--- config.mk ---
export PLATFORM = ihp-sg13g2
export DESIGN_NAME = addsub_seq_ctrl_flat
export DESIGN_NICKNAME = d
export VERILOG_FILES = /design/src/rtl/addsub_seq_ctrl_if.sv /design/src/rtl/addsub_seq_ctrl.sv /design/src/flat_wrapper.sv
export SDC_FILE = /design/constraint.sdc
export NUM_CORES = 1
export LEC_CHECK = 0
export ABC_CLOCK_PERIOD_IN_PS = 2100
export BUFFER_PORTS_ARGS = -buffer_cell sg13g2_buf_1
export CAP_MARGIN = 15
export CORE_UTILIZATION = 45
export DETAILED_ROUTE_END_ITERATION = 8
export PLACE_DENSITY_LB_ADDON = 0.25
export SLEW_MARGIN = 10
export SYNTH_ARGS = -nofsm -noshare
export SYNTH_HDL_FRONTEND = slang
export SYNTH_SLANG_ARGS = --single-unit
export TNS_END_PERCENT = 20
--- constraint.sdc ---
create_clock -name clk -period 2.1 [get_ports clk]
set_clock_uncertainty 0.2 [all_clocks]
set_input_delay 0.21 -clock clk [delete_from_list [all_inputs] [get_ports clk]]
set_output_delay 0.21 -clock clk [all_outputs]
set_load 0.01 [all_outputs]
--- src/rtl/addsub_seq_ctrl_if.sv ---
// ---------------------------------------------------------------------------
// addsub_seq_ctrl_if
// Handshake and data bundle for the nibble-serial add/sub sequencer.
//
//   in_valid / in_ready      operand request handshake (source -> block)
//   a, b, sub                operands and operation select (0 = add, 1 = sub)
//   out_valid / out_ready    result handshake (block -> sink)
//   result, cout, ovf, zero  full-width result and flags
//
// master : the operand source / result sink side (e.g. a testbench)
// slave  : the sequencer itself
// ---------------------------------------------------------------------------
interface addsub_seq_ctrl_if #(
   parameter int WIDTH = 16
);
   logic             in_valid;
   logic             in_ready;
   logic [WIDTH-1:0] a;
   logic [WIDTH-1:0] b;
   logic             sub;
   logic             out_valid;
   logic             out_ready;
   logic [WIDTH-1:0] result;
   logic             cout;
   logic             ovf;
   logic             zero;

   modport master (
      output in_valid, a, b, sub, out_ready,
      input  in_ready, out_valid, result, cout, ovf, zero
   );

   modport slave (
      input  in_valid, a, b, sub, out_ready,
      output in_ready, out_valid, result, cout, ovf, zero
   );
endinterface

--- src/rtl/addsub_seq_ctrl.sv ---
// ---------------------------------------------------------------------------
// addsub_seq_ctrl
// WIDTH-bit add/subtract computed one nibble per cycle, least significant
// nibble first, through a single 4-bit add/sub slice (fourbitaddsub). The
// carry between nibbles is held in carry_reg.
//
// Ports:
//   clk   single clock, rising edge
//   rst   synchronous, active-high reset
//   bus   addsub_seq_ctrl_if.slave
//           in_valid/in_ready, a, b, sub    operand request
//           out_valid/out_ready             result handshake
//           result, cout, ovf, zero         result and flags (valid in DONE)
//
// Latency is WIDTH/4 + 1 edges from the accept edge to out_valid.
// ---------------------------------------------------------------------------

// ---------------------------------------------------------------------------
// fourbitaddsub
// 4-bit add/sub slice: s = a + (b ^ {4{sub}}) + (cin ^ sub).
// Ports: a, b (4-bit operands), cin, sub in; s (4-bit sum), cout out.
// ---------------------------------------------------------------------------
module fourbitaddsub (
   input  logic [3:0] a,
   input  logic [3:0] b,
   input  logic       cin,
   input  logic       sub,
   output logic [3:0] s,
   output logic       cout
);
   logic [3:0] bx;
   logic [4:0] sum;

   // Invert B and fold the subtract select into the carry so the same adder
   // does both operations.
   always_comb begin
      bx   = b ^ {4{sub}};
      sum  = {1'b0, a} + {1'b0, bx} + {4'b0000, cin ^ sub};
      s    = sum[3:0];
      cout = sum[4];
   end
endmodule

module addsub_seq_ctrl #(
   parameter int WIDTH = 16
) (
   input  logic           clk,
   input  logic           rst,
   addsub_seq_ctrl_if.slave bus
);
   localparam int NIB = WIDTH / 4;
   localparam int IW  = (NIB > 1) ? $clog2(NIB) : 1;

   generate
      if ((WIDTH % 4) != 0 || WIDTH < 8) begin : g_bad_width
         $error("addsub_seq_ctrl: WIDTH must be a multiple of 4 and at least 8");
      end
   endgenerate

   typedef enum logic [1:0] {
      IDLE = 2'd0,
      RUN  = 2'd1,
      DONE = 2'd2
   } state_t;

   state_t           state;
   state_t           state_next;

   logic [WIDTH-1:0] a_reg;
   logic [WIDTH-1:0] b_reg;
   logic             sub_reg;
   logic             carry_reg;
   logic [IW-1:0]    nib_idx;
   logic [WIDTH-1:0] result_reg;

   logic [3:0]       slice_a;
   logic [3:0]       slice_b;
   logic [3:0]       slice_s;
   logic             slice_cin;
   logic             slice_cout;
   logic             last_nib;
   logic             accept;
   logic [WIDTH-1:0] bx;

   // Handshake decodes come from registered state only, so there is no
   // combinational path from in_valid or out_ready to in_ready/out_valid.
   assign bus.in_ready  = (state == IDLE);
   assign bus.out_valid = (state == DONE);
   assign accept        = bus.in_valid && (state == IDLE);
   assign last_nib      = (nib_idx == IW'(NIB - 1));

   // Select the current nibble of each captured operand. The slice applies
   // cin ^ sub internally, so cin is pre-XORed with sub_reg on later nibbles
   // to make the effective carry equal carry_reg; on nibble 0 cin = 0 makes
   // the effective carry equal sub_reg (the +1 of two's-complement negate).
   always_comb begin
      slice_a   = a_reg[{nib_idx, 2'b00} +: 4];
      slice_b   = b_reg[{nib_idx, 2'b00} +: 4];
      slice_cin = (nib_idx == '0) ? 1'b0 : (carry_reg ^ sub_reg);
   end

   fourbitaddsub u_slice (
      .a    (slice_a),
      .b    (slice_b),
      .cin  (slice_cin),
      .sub  (sub_reg),
      .s    (slice_s),
      .cout (slice_cout)
   );

   // State register; reset takes priority over any handshake in the cycle.
   always_ff @(posedge clk) begin
      if (rst) begin
         state <= IDLE;
      end else begin
         state <= state_next;
      end
   end

   // Next-state logic: accept in IDLE, walk all nibbles in RUN, hold the
   // result in DONE until the sink takes it.
   always_comb begin
      state_next = state;
      case (state)
         IDLE:    if (bus.in_valid) state_next = RUN;
         RUN:     if (last_nib)     state_next = DONE;
         DONE:    if (bus.out_ready) state_next = IDLE;
         default: state_next = IDLE;
      endcase
   end

   // Datapath: capture operands on accept, then write one result nibble and
   // the chained carry per RUN cycle. Nothing changes in DONE, which keeps
   // the outputs stable while the sink stalls.
   always_ff @(posedge clk) begin
      if (rst) begin
         a_reg      <= '0;
         b_reg      <= '0;
         sub_reg    <= 1'b0;
         carry_reg  <= 1'b0;
         nib_idx    <= '0;
         result_reg <= '0;
      end else begin
         if (accept) begin
            a_reg   <= bus.a;
            b_reg   <= bus.b;
            sub_reg <= bus.sub;
            nib_idx <= '0;
         end else if (state == RUN) begin
            result_reg[{nib_idx, 2'b00} +: 4] <= slice_s;
            carry_reg                         <= slice_cout;
            nib_idx                           <= nib_idx + IW'(1);
         end
      end
   end

   // Flags. Signed overflow occurs when A and the effective B operand share a
   // sign but the result sign differs. ovf and zero are qualified by DONE so
   // they read 0 out of reset and while a partial result is being built.
   assign bx         = b_reg ^ {WIDTH{sub_reg}};
   assign bus.result = result_reg;
   assign bus.cout   = carry_reg;
   assign bus.ovf    = (state == DONE) &&
                       ((a_reg[WIDTH-1] ~^ bx[WIDTH-1]) &&
                        (result_reg[WIDTH-1] ^ a_reg[WIDTH-1]));
   assign bus.zero   = (state == DONE) && (result_reg == '0);
endmodule

--- src/flat_wrapper.sv ---
// flat-port wrapper written by rule: the top's interface ports become plain ports
module addsub_seq_ctrl_flat 
#(
   parameter int WIDTH = 16
)
  (clk, rst, bus_in_valid, bus_a, bus_b, bus_sub, bus_out_ready, bus_in_ready, bus_out_valid, bus_result, bus_cout, bus_ovf, bus_zero);
  addsub_seq_ctrl_if #(.WIDTH(WIDTH)) bus_i ();
  input  logic clk;
  input  logic rst;
  input wire logic [$bits(bus_i.in_valid)-1:0] bus_in_valid;
  input wire logic [$bits(bus_i.a)-1:0] bus_a;
  input wire logic [$bits(bus_i.b)-1:0] bus_b;
  input wire logic [$bits(bus_i.sub)-1:0] bus_sub;
  input wire logic [$bits(bus_i.out_ready)-1:0] bus_out_ready;
  output wire logic [$bits(bus_i.in_ready)-1:0] bus_in_ready;
  output wire logic [$bits(bus_i.out_valid)-1:0] bus_out_valid;
  output wire logic [$bits(bus_i.result)-1:0] bus_result;
  output wire logic [$bits(bus_i.cout)-1:0] bus_cout;
  output wire logic [$bits(bus_i.ovf)-1:0] bus_ovf;
  output wire logic [$bits(bus_i.zero)-1:0] bus_zero;
  assign bus_i.in_valid = bus_in_valid;
  assign bus_i.a = bus_a;
  assign bus_i.b = bus_b;
  assign bus_i.sub = bus_sub;
  assign bus_i.out_ready = bus_out_ready;
  assign bus_in_ready = bus_i.in_ready;
  assign bus_out_valid = bus_i.out_valid;
  assign bus_result = bus_i.result;
  assign bus_cout = bus_i.cout;
  assign bus_ovf = bus_i.ovf;
  assign bus_zero = bus_i.zero;
  addsub_seq_ctrl #(.WIDTH(WIDTH)) u_core (.clk(clk), .rst(rst), .bus(bus_i));
endmodule
==> flow_summary.toml, run 1 <==
[sta]
fin_tns_setup_ns = 0
slew_violations = 0
slew_headroom = 0.889
fin_crit_ns = 1.89
rsz0062_at_grt = "false"
period_share = 0.901
finalHoldViolCount = 0
finalSetupViolCount = 0
max_freq_mhz = 528
whs_ns = 0.0861
worst_pin_slew_ns = 0.279
drv_fanout = 0

[floorplanning]
core_area_um2 = 11400
rows = 28
die_y_um = 143
start_util = 0.463
taps = 0
pin_count = 58
dieArea_um2 = 20600
die_w_um = 143

[pwr]
p_clk_frac = 0.177
power.internal_mw = 1.75
p_sw_frac = 0.181
power_frac_comb = 0.134
ir_drop_v = 0.00508
p_sw_mw = 0.386
total_leakage_power_nw = 321
sequentialPowerShare = 0.689
p_per_area_nw_per_um2 = 313

[logic_synthesis]
synth_area_leaders = "dfrbpq_1 50%, nand2_1 10%, a21oi_1 9.1%, mux4_1 5.8%, nor2_1 3.0%"
synth_ff_type = "dfrbpq_1"
yosysUniqueCellTypes = 31
syn-instance-count = 327
syn_area_um2 = 5300
yosysWarnings = 1
synth_top_cell_area_share = 0.499
yosysTopAreaCell = "dfrbpq_1"
syn_area_per_cell_um2 = 16.2
ys_ff_latch = 54
yosysSeqAreaShare = 0.499

[critical_path]
worst_setup_path_end_kind = "register"
crit_type = "reg -> reg"
cp-startpoint = "u_core.nib_idx[1]"
reg2reg_from = "u_core.nib_idx[1]"
cp-start-kind = "register"
cp.required_ns = 2.01
cp_max_fo = 8
crit_arrival_ns = 1.80

[finish]
layout-drive-gt1-share = 0.0226
n_fill_cell = 618
nets = 524
area_delta_synth_final_pct = 28.7
num_antenna_cells = 0

[global_route]
grt_max_degree = 9
grt_first_pass_wirelength_mm = 16.9
grtUsageTotal = 0.0722
grt_overflow = 0
grt_pass1_vias = 2805
antenna_found_initial = 0

[clock_network]
tritoncts = "built"
root_buffer = "buf_4"
postCtsSetupBuffers = 0
cts_sinks = 54
clk_pin_slew_ns = 0.05
cts_buffers = 9
clockBufferDepth = 2
h-tree-depth = 3
clk_latency_ns = 0.24

[run_status]
status = "finished, final reports clean"

[route]
routed_wl_mm = 10.4
dr.pass1.iters = 4
vias = 2659
wl_per_cell_um = 21.3
drc = 0
drt.antenna.violating_nets = 0
via_per_inst = 5.46
drtIter0Drc = 139

[placement]
finalWeightedCongestion = 0.509
hpwl_mm = 7.86
portBuffers = 57

[hold_path]
hold_path_startpoint = "bus_in_valid"
hp-class = "in -> reg"

[flow_run]
cap_violations = 0
==> synth_stat cells (all sizes together) (2+ instances only) <==
cell and instances:
a21o 6, a21oi 53, nand4 3, dfrbpq 54
nor2 22, nor3 10, and4 2, and3 2
buf 22, nand2b 4, and2 6, a22oi 3
mux4 8, or3 3, nor4 4, nor2b 10
nand3b 2, nand2 73, xnor2 9, nand3 3
a221oi 2, inv 7, o21ai 14
==> layout make-up <==
class,count,area (um^2),area share
Clock buffer,9,131,0.0192
Timing Repair Buffer,118,1180,0.173
Clock inverter,2,10.9,0.00160
Tie cell,54,392,0.0575
Inverter,7,38.1,0.00559
Sequential cell,54,2650,0.388
Multi-Input combinational cell,243,2420,0.355
==> through the flow <==
stage                util  worst slack [ns]  area (um^2)  power [mW]  instances
floorplan               -             0.342         5680        1.66        380
CTS                 0.596            0.0965         6810        2.14        487
detailed placement  0.534             0.112         6100        1.73        441
global route        0.596             0.101         6810        2.22        487
finish              0.596             0.207         6810        2.13        487
global placement    0.534             0.188         6100        1.73        441
==> path summary, 6_finish.rpt <==
path / end / slack, ns / cells past startpoint
max: u_core.bus.result[15] / 0.21 / 7
min: u_core.state[0] / 0.09 / 3
max reg2reg: u_core.bus.result[15] / 0.21 / 7
min reg2reg: u_core.b_reg[5] / 0.11 / 2
==> power groups by stage <==
stage,sequential [mW],combinational (mW),clock (mW)
floorplan,1.48,0.180,0
CTS,1.47,0.282,0.395
finish,1.47,0.285,0.378
detailed placement,1.49,0.243,0
global placement,1.49,0.237,0
global route,1.47,0.317,0.428
==> metal layers <==
metal,global-route usage,wire length [um],part of all wire,vias up
Metal2,0.183,5720,0.55,1180
Metal5,0,0,0,-
Metal4,0,143,0.014,0
Metal3,0.114,4530,0.44,38
Metal1,-,-,-,1441
==> timing repair <==
item / CTS / global route
hold buffers: 35 / 0
endpoints found under the setup margin: 0 / 1
gates resized for setup: 0 / 1
endpoints found under the hold margin: 36 / 0
==> worst max-delay path, cell delays in order, from the launching register on <==
cell	delay (ns)
dfrbpq_1	0.22
buf_2	0.17
mux4_1	0.31
xnor2_1	0.21
or3_1	0.15
and4_1	0.15
nand4_1	0.23
a21oi_1	0.12
==> cell families after synthesis <==
group / Yosys count / share of synthesized area
other: 1 / 0.00137
AND/OR/NAND/NOR: 146 / 0.228
AO/OA/AOI/OAI: 78 / 0.141
XOR/XNOR: 10 / 0.0274
flip-flops: 54 / 0.499
multiplexers: 9 / 0.0610
buffers and inverters: 29 / 0.0421
==> cell usage in the layout (no fill, tap or decap), drive strengths merged, types with 4 or more instances in the layout <==
cell type     n
buf          92
o21ai        14
nand2        73
dlygate4sd3  35
tiehi        54
dfrbpq       54
inv           9
mux4          8
nor2b        10
nor3         10
a21oi        53
and2          6
a21o          6
nand2b        4
xnor2         9
nor4          4
nor2         22
(Power assumes the default switching activity.)
==> inputs of run 2 (changes only) <==
Settings changed: GPL_TIMING_DRIVEN set to 0.
==> run 2 against run 1 <==
- first-iteration DRC count is 25% higher
- largest cell class unchanged
- register-to-register slack worse by 0.06 ns
- die area stayed put
- setup slack worse by 0.060 ns
- non-clock buffer count is 18 higher
- maximum frequency is 3.1% lower
- sequential share of layout area is 0.93 points lower
- wire length is 7.6% higher
==> flow_summary.toml, run 2 (synthesis results as in run 1) <==
[run_status]
status = "finished, final reports clean"

[floorplanning]
pin_count = 58
start_util = 0.463
dieArea_um2 = 20600
die_y_um = 143
rows = 28
taps = 0
die_w_um = 143
core_area_um2 = 11400

[route]
routed_wl_mm = 11.2
wl_metal4_um = 238
wl_metal3_mm = 4.58
via_per_inst = 5.42
drc = 0
vias = 2739
wl_per_cell_um = 22.1
dr.pass1.iters = 4
wl_metal2_mm = 6.33
drtIter0Drc = 174
drt.antenna.violating_nets = 0

[flow_run]
cap_violations = 0

[finish]
postLayoutCellArea_um2 = 6980
nets = 542
area_delta_synth_final_pct = 31.8
n_fill_cell = 608
final_util = 0.610
layout-drive-gt1-share = 0.0356
final_cell_mix = "94 x buf_1, 73 x nand2_1, 54 x dfrbpq_1, 54 x tiehi, 52 x a21oi_1"
regArea_um2 = 2650
final_common_cell = "buf_1"
multi_input_area_um2 = 2430
num_antenna_cells = 0

[global_route]
grt_overflow = 0
grtUsageTotal = 0.0776
antenna_found_initial = 0
grt_first_pass_wirelength_mm = 17.7
grt_max_degree = 9
grt_pass1_vias = 2769

[placement]
hpwl_mm = 8.45
portBuffers = 56
finalWeightedCongestion = 0.521
placed_area_um2 = 6210

[sta]
slew_violations = 0
fin_crit_ns = 1.95
rsz0062_at_grt = "false"
worst_pin_slew_ns = 0.609
max_freq_mhz = 512
period_share = 0.930
finalHoldViolCount = 0
drv_fanout = 0
finalSetupViolCount = 0
slew_headroom = 0.757
whs_ns = 0.0339

[clock_network]
root_buffer = "buf_4"
h-tree-depth = 3
clockBufferDepth = 2
clk_pin_slew_ns = 0.05
cts_sinks = 54
cts_buffers = 9
clk_latency_ns = 0.24
tritoncts = "built"

[critical_path]
cp.required_ns = 2.00
crit_arrival_ns = 1.86
worst_setup_path_end_kind = "register"
crit_type = "reg -> reg"
cp_max_fo = 8
cp-start-kind = "register"

[pwr]
p_per_area_nw_per_um2 = 309
total_leakage_power_nw = 313
finalPower_mw = 2.16
p_clk_frac = 0.177
power_frac_comb = 0.144
sequentialPowerShare = 0.679
ir_drop_v = 0.00277
p_sw_frac = 0.185
p_sw_mw = 0.399
power.internal_mw = 1.76

[hold_path]
hp-class = "in -> reg"
-- run 2: timing repair --
| action | CTS | global route |
|---|---|---|
| setup buffers | 1 | 6 |
| hold buffers | 34 | 0 |
| endpoints found under the hold margin | 34 | 0 |
| resized for setup | 0 | 4 |
| endpoints found under the setup margin | 4 | 16 |
| pin swaps | 1 | 2 |
-- run 2: area by class of cell --
cell class                 count  area share
buffer                        22      0.0265
inverter                       7     0.00546
sequential                    54       0.379
clock inverter                 2     0.00156
multi-input combinational    243       0.348
clock buffer                   9      0.0187
tie                           54      0.0562
timing repair buffer         114       0.165
-- run 2: power groups by stage --
| stage | combinational [mW] | sequential [mW] | clock [mW] |
|---|---|---|---|
| after CTS | 0.298 | 1.46 | 0.398 |
| final | 0.311 | 1.46 | 0.381 |
| after detailed placement | 0.257 | 1.48 | 0 |
| after global routing | 0.343 | 1.47 | 0.431 |
| after floorplan | 0.180 | 1.48 | 0 |
| after global placement | 0.241 | 1.48 | 0 |
-- run 2: worst paths after layout --
kind	startpoint	endpoint	slack (ns)	depth (start not counted)
min	rst	u_core.bus.result[1]	0.03	3
max	u_core.nib_idx[1]	u_core.bus.result[7]	0.15	11
min reg2reg	u_core.b_reg[5]	u_core.b_reg[5]	0.11	2
max reg2reg	u_core.nib_idx[1]	u_core.bus.result[7]	0.15	11
-- run 2: metal layers --
layer,track usage,up-vias,share of wire
Metal2,0.212,1209,0.57
Metal1,-,1474,-
Metal5,0,-,0.0031
Metal4,0,3,0.021
Metal3,0.110,53,0.41
-- run 2: worst max-delay path, stage by stage, from the launching register on --
cell      delay (ns)
dfrbpq_1        0.20
buf_8           0.09
buf_2           0.09
buf_2           0.15
mux4_1          0.31
xnor2_1         0.19
buf_1           0.11
nand3_1         0.04
and4_1          0.17
nand4_1         0.09
buf_4           0.11
a21oi_1         0.07
-- run 2: stage by stage --
step,setup TNS (ns),instances,setup slack [ns]
after floorplan,0,380,0.342
after global placement,0,436,0.0780
after detailed placement,-0.297,453,-0.0843
after CTS,0,499,0.0410
after global routing,0,505,0.0241
final,0,505,0.147
==> inputs of run 3 (changes only) <==
Settings changed: CORE_ASPECT_RATIO set to 0.9, CORE_MARGIN set to 20.
==> run 3 against run 2 <==
- core utilization is 1.2 points higher
- critical path type unchanged
- cell area fell by 0.29%
- register-to-register slack worse by 0.02 ns
- flip-flop and latch count unchanged
- clock power about the same
- setup slack got worse by 0.022 ns
- sequential share of layout area increased by 0.11 points
- via count grew 3.2%
- largest cell class unchanged
==> flow_summary.toml, run 3 (synthesis results as in run 1) <==
[route]
wl_metal3_mm = 5.09
drtIter0Drc = 157
via_per_inst = 5.64
wl_metal2_mm = 6.67
wl_per_cell_um = 24.9
vias = 2827
drt.antenna.violating_nets = 0
wl_metal4_um = 664
routed_wl_mm = 12.5
dr.pass1.iters = 5
drc = 0

[sta]
fin_crit_ns = 1.98
drv_fanout = 0
period_share = 0.941
whs_ns = 0.0485
slew_headroom = 0.741
worst_pin_slew_ns = 0.650
finalHoldViolCount = 0
slew_violations = 0
finalSetupViolCount = 0
rsz0062_at_grt = "false"
max_freq_mhz = 506

[clock_network]
clk_pin_slew_ns = 0.05
tritoncts = "built"
cts_sinks = 54
h-tree-depth = 3
cts_buffers = 9
root_buffer = "buf_4"
clockBufferDepth = 2
clk_latency_ns = 0.23

[finish]
final_cells = 501
area_delta_synth_final_pct = 31.4
nets = 538
num_antenna_cells = 0
layout-drive-gt1-share = 0.0339
final_common_cell = "buf_1"
final_util = 0.622
postLayoutCellArea_um2 = 6960
final_cell_mix = "90 x buf_1, 73 x nand2_1, 54 x dfrbpq_1, 54 x tiehi, 53 x a21oi_1"

[hold_path]
hp-class = "in -> reg"
hold_path_startpoint = "rst"

[critical_path]
slowest_stage = "dfrbpq_1"
cpMostUsedCell = "buf_1"
crit_arrival_ns = 1.89
cp.required_ns = 2.01
crit_family = "buffers and inverters"
worstPathBufferInverterCount = 6
cp-startpoint = "u_core.nib_idx[0]"
reg2reg_from = "u_core.nib_idx[0]"
cp_max_fo = 8
cp-start-kind = "register"
cp_cell_sequence = "buf_4 -> buf_1 -> buf_2 -> nor2_1 -> mux2_1 -> buf_1 -> buf_1 -> a21oi_1 -> a22oi_1 -> xnor2_1 -> buf_2 -> a21oi_1 -> nor2_1"
critPathMaxStageDelay_ns = 0.19
worst_setup_path_end_kind = "register"
crit_type = "reg -> reg"

[run_status]
status = "finished, final reports clean"

[floorplanning]
start_util = 0.474
dieArea_um2 = 22100
die_w_um = 154
pin_count = 58
rows = 26
die_y_um = 143
core_area_um2 = 11200
taps = 0

[global_route]
grt_pass1_vias = 2929
grt_max_degree = 9
grt_first_pass_wirelength_mm = 19.5
antenna_found_initial = 0
grtUsageTotal = 0.0796
grt_overflow = 0

[placement]
dp_cells = 453
hpwl_mm = 9.39
finalWeightedCongestion = 0.513
placed_area_um2 = 6210
portBuffers = 56

[flow_run]
cap_violations = 0

[pwr]
p_per_area_nw_per_um2 = 312
total_leakage_power_nw = 299
ir_drop_v = 0.00464
## run 3: cell count changes in the layout (fill, tap and decap cells not counted)
cell	before	now
a21oi_1	52	53
a21oi_2	1	0
buf_1	94	90
buf_2	5	4
buf_8	1	2
## run 3: worst register-to-register path: stages (launching register included)
cell      delay, ns
dfrbpq_1       0.19
buf_4          0.14
buf_1          0.14
buf_2          0.15
nor2_1         0.06
mux2_1         0.14
buf_1          0.09
buf_1          0.17
a21oi_1        0.10
a22oi_1        0.11
xnor2_1        0.11
buf_2          0.12
a21oi_1        0.07
nor2_1         0.07
## run 3: repair_timing
item | CTS | global route
cloned | 0 | 0
hold endpoints to repair | 34 | 0
hold buffers | 34 | 0
gates resized for setup | 0 | 2
setup buffers | 1 | 2
setup endpoints to repair | 5 | 17
pin swaps | 1 | 2
## run 3: where the power goes
group          internal, mW  total, mW  switching (mW)
combinational         0.156      0.324           0.167
sequential             1.44       1.46          0.0206
clock                 0.161      0.384           0.222
## run 3: worst paths after layout
path	end	slack (ns)	cells past startpoint
worst min register to register	u_core.b_reg[8]	0.11	2
worst max-delay path	u_core.bus.result[1]	0.12	13
worst min-delay path	u_core.bus.result[1]	0.05	3
worst max register to register	u_core.bus.result[1]	0.12	13
## run 3: area by class of cell
cell class	count	area, um^2
Tie cell	54	392
Fill cell	591	4220
Clock buffer	9	131
Timing Repair Buffer	110	1140
Buffer	22	185
Inverter	7	38.1
Multi-Input combinational cell	243	2420
Sequential cell	54	2650
Clock inverter	2	10.9
## run 3: layer usage
metal   vias up  GRT usage  share of wire
Metal3       96      0.114           0.41
Metal2     1256      0.215           0.54
Metal1     1470          -              -
Metal4        5    0.00386          0.053
Metal5        -          0         0.0024
## run 3: stage by stage
stage / worst slack [ns] / power, mW / setup TNS [ns]
floorplan: 0.342 / 1.66 / 0
CTS: -0.000833 / 2.17 / -0.000833
global route: 0.000847 / 2.25 / 0
detailed placement: -0.0516 / 1.75 / -0.136
finish: 0.124 / 2.17 / 0
global placement: 0.133 / 1.73 / 0
